$ cat src/rtl/serializer_array_if.sv
// Word-stream input and serial-link output bundle for serializer_array.
// underrun_count exists only when SERIALIZER_ARRAY_UNDERRUN_COUNT_EN is defined.
interface serializer_array_if #(
    parameter int NUM_CHANNELS = 4,
    parameter int WIDTH        = 8
);
    logic                          enable;
    logic                          in_valid;
    logic                          in_ready;
    logic [NUM_CHANNELS*WIDTH-1:0] in_data;
    logic                          sclk;
    logic                          sload_n;
    logic [NUM_CHANNELS-1:0]       sdata;
    logic                          busy;
    logic                          underrun;
`ifdef SERIALIZER_ARRAY_UNDERRUN_COUNT_EN
    logic [15:0]                   underrun_count;

    modport master (
        output enable, in_valid, in_data,
        input  in_ready, sclk, sload_n, sdata, busy, underrun, underrun_count
    );
    modport slave (
        input  enable, in_valid, in_data,
        output in_ready, sclk, sload_n, sdata, busy, underrun, underrun_count
    );
`else
    modport master (
        output enable, in_valid, in_data,
        input  in_ready, sclk, sload_n, sdata, busy, underrun
    );
    modport slave (
        input  enable, in_valid, in_data,
        output in_ready, sclk, sload_n, sdata, busy, underrun
    );
`endif
endinterface

$ cat src/rtl/serializer_array.sv
// Multi-lane parallel-to-serial converter with its own sclk/sload_n; optional counter via SERIALIZER_ARRAY_UNDERRUN_COUNT_EN.
// Latency: accepted word's MSB appears on the first sclk fall at least 1 clk after handshake (<= CLK_DIV+1 clk).
// Backpressure: one-frame holding buffer; in_ready low while it is full, empty buffer at frame start sends fill.
module serializer_array #(
    parameter int   NUM_CHANNELS = 4,
    parameter int   WIDTH        = 8,
    parameter int   CLK_DIV      = 4,
    parameter logic DEFAULT_VAL  = 1'b1
) (
    input logic              clk,
    input logic              reset_n,
    serializer_array_if.slave bus
);
    localparam int DW = (CLK_DIV > 2) ? $clog2(CLK_DIV) : 1;
    localparam int BW = $clog2(WIDTH);
    localparam logic [DW-1:0] DIV_LAST = DW'(CLK_DIV - 1);
    localparam logic [DW-1:0] DIV_HALF = DW'(CLK_DIV / 2);
    localparam logic [BW-1:0] BIT_LAST = BW'(WIDTH - 1);
    localparam logic [WIDTH-1:0] FILL_WORD = {WIDTH{DEFAULT_VAL}};
    localparam logic [NUM_CHANNELS-1:0] IDLE_LINES = {NUM_CHANNELS{DEFAULT_VAL}};

    typedef enum logic {IDLE, RUN} state_t;
    typedef logic [NUM_CHANNELS-1:0][WIDTH-1:0] frame_t;

    state_t                  state_q;
    logic [DW-1:0]           div_cnt_q, div_cnt_d;
    logic [BW-1:0]           bit_cnt_q;
    frame_t                  buf_q, buf_d, shreg_q, shreg_d, shift_src;
    logic                    buf_full_q, buf_full_d;
    logic                    in_ready_q, sclk_q, sload_n_q, busy_q, underrun_q;
    logic [NUM_CHANNELS-1:0] sdata_q, sdata_d;
    logic                    fall_tick, frame_end, frame_start, handshake;

    always_comb begin
        div_cnt_d   = (div_cnt_q == DIV_LAST) ? '0 : div_cnt_q + 1'b1;
        fall_tick   = (div_cnt_d == DIV_HALF);
        frame_end   = (state_q == RUN) && (bit_cnt_q == BIT_LAST);
        // From IDLE a frame only starts with data; in RUN an empty buffer starts a fill frame.
        frame_start = fall_tick && bus.enable && (frame_end || (state_q == IDLE && buf_full_q));
        handshake   = bus.in_valid && in_ready_q;

        buf_d      = handshake ? frame_t'(bus.in_data) : buf_q;
        buf_full_d = buf_full_q;
        if (frame_start) buf_full_d = 1'b0;
        if (handshake)   buf_full_d = 1'b1;

        shift_src = shreg_q;
        if (frame_start) shift_src = buf_full_q ? buf_q : {NUM_CHANNELS{FILL_WORD}};
        for (int c = 0; c < NUM_CHANNELS; c++) begin
            sdata_d[c] = shift_src[c][WIDTH-1];
            shreg_d[c] = {shift_src[c][WIDTH-2:0], DEFAULT_VAL};
        end
    end

    always_ff @(posedge clk) begin
        if (!reset_n) begin
            div_cnt_q  <= '0;
            sclk_q     <= 1'b1;
            buf_q      <= '0;
            buf_full_q <= 1'b0;
            in_ready_q <= 1'b0;
        end else begin
            div_cnt_q  <= div_cnt_d;
            sclk_q     <= (div_cnt_d < DIV_HALF);
            buf_q      <= buf_d;
            buf_full_q <= buf_full_d;
            in_ready_q <= !buf_full_d;
        end
    end

    always_ff @(posedge clk) begin
        if (!reset_n) begin
            state_q    <= IDLE;
            bit_cnt_q  <= '0;
            shreg_q    <= '0;
            sdata_q    <= IDLE_LINES;
            sload_n_q  <= 1'b1;
            busy_q     <= 1'b0;
            underrun_q <= 1'b0;
        end else begin
            underrun_q <= 1'b0;
            if (frame_start) begin
                state_q    <= RUN;
                busy_q     <= 1'b1;
                bit_cnt_q  <= '0;
                sload_n_q  <= 1'b0;
                underrun_q <= !buf_full_q;
                sdata_q    <= sdata_d;
                shreg_q    <= shreg_d;
            end else if (fall_tick && frame_end) begin
                state_q   <= IDLE;
                busy_q    <= 1'b0;
                sload_n_q <= 1'b1;
                sdata_q   <= IDLE_LINES;
            end else if (fall_tick && state_q == RUN) begin
                bit_cnt_q <= bit_cnt_q + 1'b1;
                sload_n_q <= 1'b1;
                sdata_q   <= sdata_d;
                shreg_q   <= shreg_d;
            end
        end
    end

`ifdef SERIALIZER_ARRAY_UNDERRUN_COUNT_EN
    logic [15:0] urun_cnt_q;

    always_ff @(posedge clk) begin
        if (!reset_n) begin
            urun_cnt_q <= '0;
        end else if (frame_start && !buf_full_q && urun_cnt_q != 16'hFFFF) begin
            urun_cnt_q <= urun_cnt_q + 16'd1;
        end
    end

    assign bus.underrun_count = urun_cnt_q;
`endif

    assign bus.in_ready = in_ready_q;
    assign bus.sclk     = sclk_q;
    assign bus.sload_n  = sload_n_q;
    assign bus.sdata    = sdata_q;
    assign bus.busy     = busy_q;
    assign bus.underrun = underrun_q;
endmodule

$ cat src/flat_wrapper.sv
// flat-port wrapper written by rule: the top's interface ports become plain ports
module serializer_array_flat 
#(
    parameter int   NUM_CHANNELS = 4,
    parameter int   WIDTH        = 8,
    parameter int   CLK_DIV      = 4,
    parameter logic DEFAULT_VAL  = 1'b1
)
  (clk, reset_n, bus_enable, bus_in_valid, bus_in_data, bus_in_ready, bus_sclk, bus_sload_n, bus_sdata, bus_busy, bus_underrun);
  serializer_array_if #(.NUM_CHANNELS(NUM_CHANNELS), .WIDTH(WIDTH)) bus_i ();
  input logic clk;
  input logic reset_n;
  input wire logic [$bits(bus_i.enable)-1:0] bus_enable;
  input wire logic [$bits(bus_i.in_valid)-1:0] bus_in_valid;
  input wire logic [$bits(bus_i.in_data)-1:0] bus_in_data;
  output wire logic [$bits(bus_i.in_ready)-1:0] bus_in_ready;
  output wire logic [$bits(bus_i.sclk)-1:0] bus_sclk;
  output wire logic [$bits(bus_i.sload_n)-1:0] bus_sload_n;
  output wire logic [$bits(bus_i.sdata)-1:0] bus_sdata;
  output wire logic [$bits(bus_i.busy)-1:0] bus_busy;
  output wire logic [$bits(bus_i.underrun)-1:0] bus_underrun;
  assign bus_i.enable = bus_enable;
  assign bus_i.in_valid = bus_in_valid;
  assign bus_i.in_data = bus_in_data;
  assign bus_in_ready = bus_i.in_ready;
  assign bus_sclk = bus_i.sclk;
  assign bus_sload_n = bus_i.sload_n;
  assign bus_sdata = bus_i.sdata;
  assign bus_busy = bus_i.busy;
  assign bus_underrun = bus_i.underrun;
  serializer_array #(.NUM_CHANNELS(NUM_CHANNELS), .WIDTH(WIDTH), .CLK_DIV(CLK_DIV), .DEFAULT_VAL(DEFAULT_VAL)) u_core (.clk(clk), .reset_n(reset_n), .bus(bus_i));
endmodule
$ cat config.mk
export PLATFORM = ihp-sg13g2
export DESIGN_NAME = serializer_array_flat
export DESIGN_NICKNAME = d
export VERILOG_FILES = /design/src/rtl/serializer_array_if.sv /design/src/rtl/serializer_array.sv /design/src/flat_wrapper.sv
export SDC_FILE = /design/constraint.sdc
export NUM_CORES = 1
export LEC_CHECK = 0
export ABC_AREA = 0
export BUFFER_PORTS_ARGS = -buffer_cell sg13g2_buf_4
export CAP_MARGIN = 15
export CORE_MARGIN = 25
export CORE_UTILIZATION = 35
export DETAILED_ROUTE_END_ITERATION = 7
export PLACE_DENSITY = 0.5
export SLEW_MARGIN = 20
export SYNTH_ARGS = -nofsm -noshare
export SYNTH_HDL_FRONTEND = slang
export SYNTH_SLANG_ARGS = --single-unit
export TNS_END_PERCENT = 1
$ cat constraint.sdc
create_clock -name clk -period 2.8 [get_ports clk]
set_input_delay 0.7 -clock clk [delete_from_list [all_inputs] [get_ports clk]]
set_output_delay 0.7 -clock clk [all_outputs]
set_load 0.02 [all_outputs]
# Word level (Yosys, flattened, before mapping)
# Cells that the tools add are included.
[classes] add_sub_neg=2 n_lt_le_gt_ge=1 eq_ne=4 n_mux=16 bitwise=3 n_reduce_logical=17
[ops] operator="two-way mux 32 bit" count=5
[ops] operator="two-way mux 4 bit" count=3
[ops] operator="logical AND 1 bit" count=7
[ops] operator="two-way mux 1 bit" count=7
[ops] operator="AND reduction 2 bit" count=3
[ops] operator="== test 2 bit, second input constant" count=2
[ops] operator="nonzero test 2 bit" count=2
[ops] operator="adder 3 x 1 -> 3 bit, second input constant" count=1
[ops] operator="== test 3 bit, second input constant" count=1
[ops] operator="inverter 1 bit" count=3
[ops] operator="nonzero test 3 bit" count=1
[ops] operator="adder 2 x 1 -> 2 bit, second input constant" count=1
[ops] operator="zero test 1 bit" count=2
[ops] operator="< comparator 2 bit, second input constant" count=1
[ops] operator="two-way mux 2 bit" count=1
[ops] operator="!= test 2 x 1 -> 1 bit, second input constant" count=1
[ops] operator="OR reduction 2 bit" count=1
[ops] operator="logical OR 1 bit" count=1
[totals] reg_bits=79 inputBits=36 elab_cells=60

# Logic depth before layout (Yosys ltp)
# Gate-level depths: netlist of run 1.
[depth] word_depth=9 depth_mapped=7 depth_no_buf=4

# Least setup slack after synthesis of run 1
# Ideal clock, no wire load.
[synth_path] kind="input-to-reg" startpoint="input bus_enable" endpoint="register u_core.bit_cnt_q[1]" setup_time_ns=0.125 arrival_ns=1.340 setup_slack_ns=1.334 stages=6 path_buffers=2 cell_sequence="nand3b_1 -> or2_1 -> buf_4 -> buf_8 -> o21ai_1 -> nor3_1"
[synth_via] elab_chain_cells=3
[synth_rtl] element="from (decl)" line="flat_wrapper.sv:13" source="input wire logic [$bits(bus_i.enable)-1:0] bus_enable;"
[synth_rtl] element="logical AND 1 bit (2 in a row)" line="serializer_array.sv:39" source="frame_start = fall_tick && bus.enable && (frame_end || (state_q == IDLE && buf_full_q));"
[synth_rtl] element="OR reduction 2 bit (no line)"
[synth_rtl] element="to (signal assigned)" line="serializer_array.sv:96" source="bit_cnt_q <= bit_cnt_q + 1'b1;"
[synth_rtl] element="to (decl)" line="serializer_array.sv:27" source="logic [BW-1:0] bit_cnt_q;"
# No other way between the ends.
# A chain may end at the register's enable or synchronous reset.

# Final worst setup path of run 1
[layout_path] startpoint="register u_core.bit_cnt_q[1]" endpoint="register u_core.shreg_q[22] (netlist name)"
[layout_via] elab_chain_cells=8 word_cells_on_any_way=12 classes_between="eq/ne: 2; mux: 4; reduce/logical: 6"
[layout_rtl] element="== test 3 bit *" line="serializer_array.sv:37" source="frame_end = (state_q == RUN) && (bit_cnt_q == BIT_LAST);"
[layout_rtl] element="logical AND 1 bit *" line="serializer_array.sv:37"
[layout_rtl] element="logical OR 1 bit" line="serializer_array.sv:39"
[layout_rtl] element="logical AND 1 bit" line="serializer_array.sv:39"
[layout_rtl] element="two-way mux 32 bit" line="serializer_array.sv:48" source="if (frame_start) shift_src = buf_full_q ? buf_q : {NUM_CHANNELS{FILL_WORD}};"
[layout_rtl] element="two-way mux 32 bit" line="serializer_array.sv:95" source="end else if (fall_tick && state_q == RUN) begin"
[layout_rtl] element="two-way mux 32 bit" line="serializer_array.sv:90" source="end else if (fall_tick && frame_end) begin"
[layout_rtl] element="two-way mux 32 bit" line="serializer_array.sv:82" source="if (frame_start) begin"
[layout_rtl] element="to (signal assigned)" line="serializer_array.sv:89" source="shreg_q <= shreg_d;"
[layout_rtl] element="to (signal assigned)" line="serializer_array.sv:99" source="shreg_q <= shreg_d;"
[layout_rtl] element="to (decl)" line="serializer_array.sv:28" source="frame_t buf_q, buf_d, shreg_q, shreg_d, shift_src;"
# Mark *: on every way between the ends. The rest lies on a longest branch, timed or not. The select of a mux whose other input is x is not followed.

==> results of run 1 <==
-- critical path: stages, from the launching register on --
cell	delay (ns)
dfrbpq_1	0.21
nand3_1	0.26
nand2_1	0.22
buf_1	0.19
buf_1	0.19
buf_1	0.20
nand4_1	0.16
nand3_1	0.06
-- worst max path at each step --
stage,to,start,cells past startpoint
after floorplan,u_core.bit_cnt_q[1]$_SDFFE_PP0P_,bus_enable,6
after global placement,u_core.shreg_q[22]$_SDFFE_PN0P_,bus_enable,7
after detailed placement,u_core.shreg_q[17]$_SDFFE_PN0P_,bus_enable,7
after CTS,u_core.shreg_q[17]$_SDFFE_PN0P_,u_core.bit_cnt_q[1]$_SDFFE_PP0P_,7
after global routing,u_core.shreg_q[21]$_SDFFE_PN0P_,u_core.bit_cnt_q[1]$_SDFFE_PP0P_,7
final,u_core.shreg_q[22]$_SDFFE_PN0P_,u_core.bit_cnt_q[1]$_SDFFE_PP0P_,7
-- routing by layer --
metal / up-vias / part of all wire [%] / routed length, µm / global-route usage (%)
Metal5: - / 0 / 0 / 0
Metal4: 0 / 0.86 / 115 / 0
Metal3: 26 / 50 / 6760 / 9.57
Metal2: 1416 / 49 / 6520 / 11.8
Metal1: 1759 / - / - / -
-- cell usage after synthesis (2+ instances only) --
cell      instances  area (µm²)
nand3b_1          2        25.4
nor3_1            6        54.4
nand3_1          62         562
buf_8             3        70.8
and3_1            3        38.1
inv_1             5        27.2
buf_4             5        72.6
nand4_1          55         599
nand2_1          61         443
nand2b_1         30         272
dfrbpq_1         76        3720
nor2_1            4        29.0
o21ai_1          11        99.8
nor2b_1           2        18.1
a21oi_1          44         399
and2_1            2        18.1
buf_1            27         196
buf_2             8        72.6
a21o_1            3        38.1
-- sequential cells by signal, indices dropped and copies added (netlist names), 2 cells and up --
| signal | count |
|---|---|
| u_core.bus.sdata | 4 |
| u_core.buf_q | 32 |
| u_core.div_cnt_q | 2 |
| u_core.bit_cnt_q | 3 |
| u_core.shreg_q | 29 |
-- metrics by stage --
| step | instances | power [mW] | hold slack (ns) | util (%) | area [µm²] |
|---|---|---|---|---|---|
| 6_report | 568 | 2.90 | 0.292 | 46.4 | 8780 |
| 5_1_grt | 568 | 2.99 | 0.304 | 46.4 | 8780 |
| 4_1_cts | 568 | 2.92 | 0.293 | 46.4 | 8780 |
| 3_5_place_dp | 547 | 1.69 | 0.283 | 42.3 | 8010 |
| 3_3_place_gp | 547 | 1.68 | 0.284 | 42.3 | 8010 |
| 2_1_floorplan | 491 | 1.62 | 0.255 | - | 7390 |
-- cell families after synthesis --
group,share of synthesized area [%]
muxes,0.265
other,0.106
DFF,54.4
buffers and inverters,6.42
AOI/OAI and AO/OA,8.01
and+or+nand+nor,30.8
-- where the power goes --
part | switching, mW | internal (mW)
sequential | 0.0154 | 1.51
combinational | 0.0836 | 0.0653
clock | 0.365 | 0.858
total | 0.464 | 2.43
-- final cells by class --
cell class                      count  area, µm²
Fill cell                        1134      10200
Sequential cell                    76       3720
Multi-Input combinational cell    291       2670
Timing Repair Buffer               99       1040
Clock buffer                       17        749
Tie cell                           76        552
Inverter                            5       27.2
Clock inverter                      4       21.8
==> metrics.md, run 1 <==
| Metric | Value |
|---|---|
| Commonest cells after routing, fill and taps aside | dfrbpq_1 (76), tiehi (76), nand3_1 (62) |
| P per Cell Area | 330 nW/µm² |
| DRT antenna net count | 0 |
| H-tree depth | 4 |
| GP Congestion | 0.485 |
| Cts bufs inserted | 17 |
| Fin Setup TNS | 0 ns |
| Post-synth cell types | 26 |
| Worst Setup Slack, final | 1.19 ns |
| Die area | 36,000 µm² |
| Worst R2R Start | u_core.bit_cnt_q[1]$_SDFFE_PP0P_ |
| Die Wd | 190 µm |
| Worst-skew pair later-pin latency | 0.29 ns |
| # Taps | 0 |
| Worst vdd ir | 3060 µV |
| DIE HEIGHT | 190 µm |
| DRC Markers | 0 |
| Initial antenna violation count | 0 |
| Static Leak | 684 nW |
| Startpoint Class | flop |
| Drt total wl | 13.4 mm |
| Worst Hold Depth | 2 |
| Post-DP HPWL | 10.5 mm |
| Synthesized area per cell | 16.4 µm² |
| Seq/Total Area, Yosys | 54.4% |
| DR pass1 iterations | 4 |
| RSZ-0062 raised after global routing | false |
| Final hold violation count | 0 |
| Maxcap violations | 0 |
| Boundary Pins | 45 |
| Min cycle time layout | 1.61 ns |
| Slew Limit Headroom | 87.9% |
| Post-synthesis cell area | 6840 µm² |
| Slew @ Worst Pin | 0.304 ns |
| N_diodes | 0 |
| Layout area overhead | 28.4% |
| Clk root buf | buf_8 |
| Rows | 36 |
| Largest net degree at the start of global routing | 17 |
| Maximum buffer depth of the clock tree | 2 |
| Initial Util | 36.1% |
| Ys flop type | dfrbpq_1 |
| IO buf count | 44 |
| Synth warn | 1 |
| Critical path class | reg -> reg |
| Max-fanout violation count | 1 |
| Syn Inst Count | 416 |
| Worst-case reg-to-reg path depth | 7 |
| #FFs+latches synth | 76 |
| CTS tree | built |
| Wire per inst | 23.6 µm |
| Reg2Reg Setup Slack | 1.19 ns |
| Worst hold path type | reg -> reg |
| Final setup skew | 0.00227 ns |
| Core area | 18,900 µm² |
| Setup bufs post-CTS | 0 |
| Worst Hold Launch | u_core.buf_q[28]$_SDFFE_PN0P_ |
| Final setup fails | 0 |
| Vias | 3,201 |
| Share of layout cells above drive strength 1 | 11.1% |
| CTS sink count | 76 |
| Status | finished, violations left |
| Max Slew Vio Count | 0 |
| First-pass GRT wire length | 21.8 mm |
| Period utilisation layout | 57.5% |
| Post-CTS Resized | 0 |
| Reg clk slew, reported paths | 0.03 ns |
| Number of global-route vias before repair | 3,546 |
| Remaining global-route overflow | 0 |
| Crit. End Element | flop |
| Pre-CTS WS | 0.935 ns |
| CP arrival | 1.78 ns |
| Data required, critical path | 2.97 ns |
| Critical Path Fanout Max | 8 |
| F_max | 0.621 GHz |
| DRT iter0 DRCs | 137 |
| Failing checks | max-fanout violations |
| Hold buffers post-CTS | 0 |
| Nets | 602 |
| Total GRT Usage | 5.29% |
| FF-to-FF End | u_core.shreg_q[22]$_SDFFE_PN0P_ |
| Hold Path End | u_core.buf_q[28]$_SDFFE_PN0P_ |
| Via/cell ratio | 5.64 |
Power figures use the tool's default switching activity.
==> run 2, diff against run 1 <==
- clock period: 2.8 -> 1.5 ns (I/O delays scaled with it)
==> metrics.md, run 2 (synthesis results as in run 1) <==
| Metric | Value |
|---|---|
| Max-fanout violation count | 1 |
| Nets | 612 |
| Worst vdd ir | 11,700 µV |
| Commonest cells after routing, fill and taps aside | dfrbpq_1 (76), tiehi (76), nand3_1 (62) |
| Largest net degree at the start of global routing | 17 |
| Fin Setup TNS | 0 ns |
| IO buf count | 44 |
| Worst-skew pair later-pin latency | 0.30 ns |
| CP arrival | 1.43 ns |
| Post-DP HPWL | 10.5 mm |
| Rows | 36 |
| Remaining global-route overflow | 0 |
| DIE HEIGHT | 190 µm |
| Failing checks | max-fanout violations |
| DRT antenna net count | 0 |
| Reg clk slew, reported paths | 0.03 ns |
| Slew @ Worst Pin | 0.318 ns |
| Die Wd | 190 µm |
| Share of layout cells above drive strength 1 | 12.3% |
| F_max | 0.804 GHz |
| Die area | 36,000 µm² |
| Core area | 18,900 µm² |
| Worst hold slack | 0.237 ns |
| Number of global-route vias before repair | 3,502 |
| DRC Markers | 0 |
| Maximum buffer depth of the clock tree | 2 |
| CTS sink count | 76 |
| Data required, critical path | 1.69 ns |
| Worst hold path type | in -> reg |
| Startpoint Class | flop |
| Max reg flops | 32 |
| Setup bufs post-CTS | 0 |
| Period utilisation layout | 82.9% |
| Worst Setup Slack, final | 0.257 ns |
| Hold buffers post-CTS | 0 |
| Final core occ | 46.9% |
| Static Leak | 679 nW |
| GP Congestion | 0.494 |
| Total GRT Usage | 5.26% |
| H-tree depth | 4 |
| Final setup skew | 0.0219 ns |
| Min cycle time layout | 1.24 ns |
| Design Power | 5.40 mW |
| Via/cell ratio | 5.54 |
| DR pass1 iterations | 4 |
| Vias | 3,205 |
| Critical path class | reg -> reg |
| Post-CTS Resized | 0 |
| Reg2Reg Setup Slack | 0.26 ns |
| Clk root buf | buf_8 |
| Boundary Pins | 45 |
| Wire per inst | 22.9 µm |
| RSZ-0062 raised after global routing | false |
| P per Cell Area | 609 nW/µm² |
| # Taps | 0 |
| Cts bufs inserted | 17 |
| Layout area overhead | 29.7% |
| N_diodes | 0 |
| Drt total wl | 13.2 mm |
| Worst-case reg-to-reg path depth | 6 |
| Initial Util | 36.1% |
| Final setup fails | 0 |
| Slew Limit Headroom | 87.3% |
| Initial antenna violation count | 0 |
| Worst Hold Depth | 3 |
| CTS tree | built |
| DRT iter0 DRCs | 145 |
| First-pass GRT wire length | 21.5 mm |
| Max Slew Vio Count | 0 |
| Critical Path Fanout Max | 8 |
| Pre-CTS WS | 0.0747 ns |
| Largest Register | u_core.buf_q |
| Crit. End Element | flop |
| Final hold violation count | 0 |
| Status | finished, violations left |
| Maxcap violations | 0 |
run 2: power by group:
part	internal, mW	switching [mW]
Clock	1.60	0.673
Combinational	0.125	0.157
Sequential	2.81	0.0271
run 2: critical path: stages (launching register included):
cell      delay (ns)
dfrbpq_1        0.21
nand3_1         0.13
nand2_1         0.18
buf_1           0.20
buf_1           0.20
nand4_1         0.16
nand3_1         0.06
run 2: metal layers:
layer | track usage [%] | wire length, µm | up-vias
Metal1 | - | - | 1786
Metal4 | 0 | 50 | 0
Metal5 | 0 | 0 | -
Metal2 | 12.0 | 6620 | 1401
Metal3 | 9.26 | 6540 | 18
run 2: path summary, 6_finish.rpt:
check | from | end
worst max-delay path | u_core.bit_cnt_q[1]$_SDFFE_PP0P_ | u_core.shreg_q[21]$_SDFFE_PN0P_
worst min-delay path | bus_in_data[12] | u_core.buf_q[12]$_SDFFE_PN0P_
worst max register to register | u_core.bit_cnt_q[1]$_SDFFE_PP0P_ | u_core.shreg_q[21]$_SDFFE_PN0P_
worst min register to register | u_core.div_cnt_q[0]$_SDFF_PN0_ | u_core.div_cnt_q[0]$_SDFF_PN0_
run 2: stage by stage:
step / area (µm²) / instances
final: 8880 / 578
after global routing: 8880 / 578
after CTS: 8880 / 578
after detailed placement: 8100 / 557
after global placement: 8100 / 557
after floorplan: 7390 / 491
run 2: layout make-up:
class	instances	area (µm²)
Fill cell	1137	10100
Sequential cell	76	3720
Multi-Input combinational cell	291	2670
Timing Repair Buffer	109	1130
Clock buffer	17	749
Tie cell	76	552
Inverter	5	27.2
Clock inverter	4	21.8
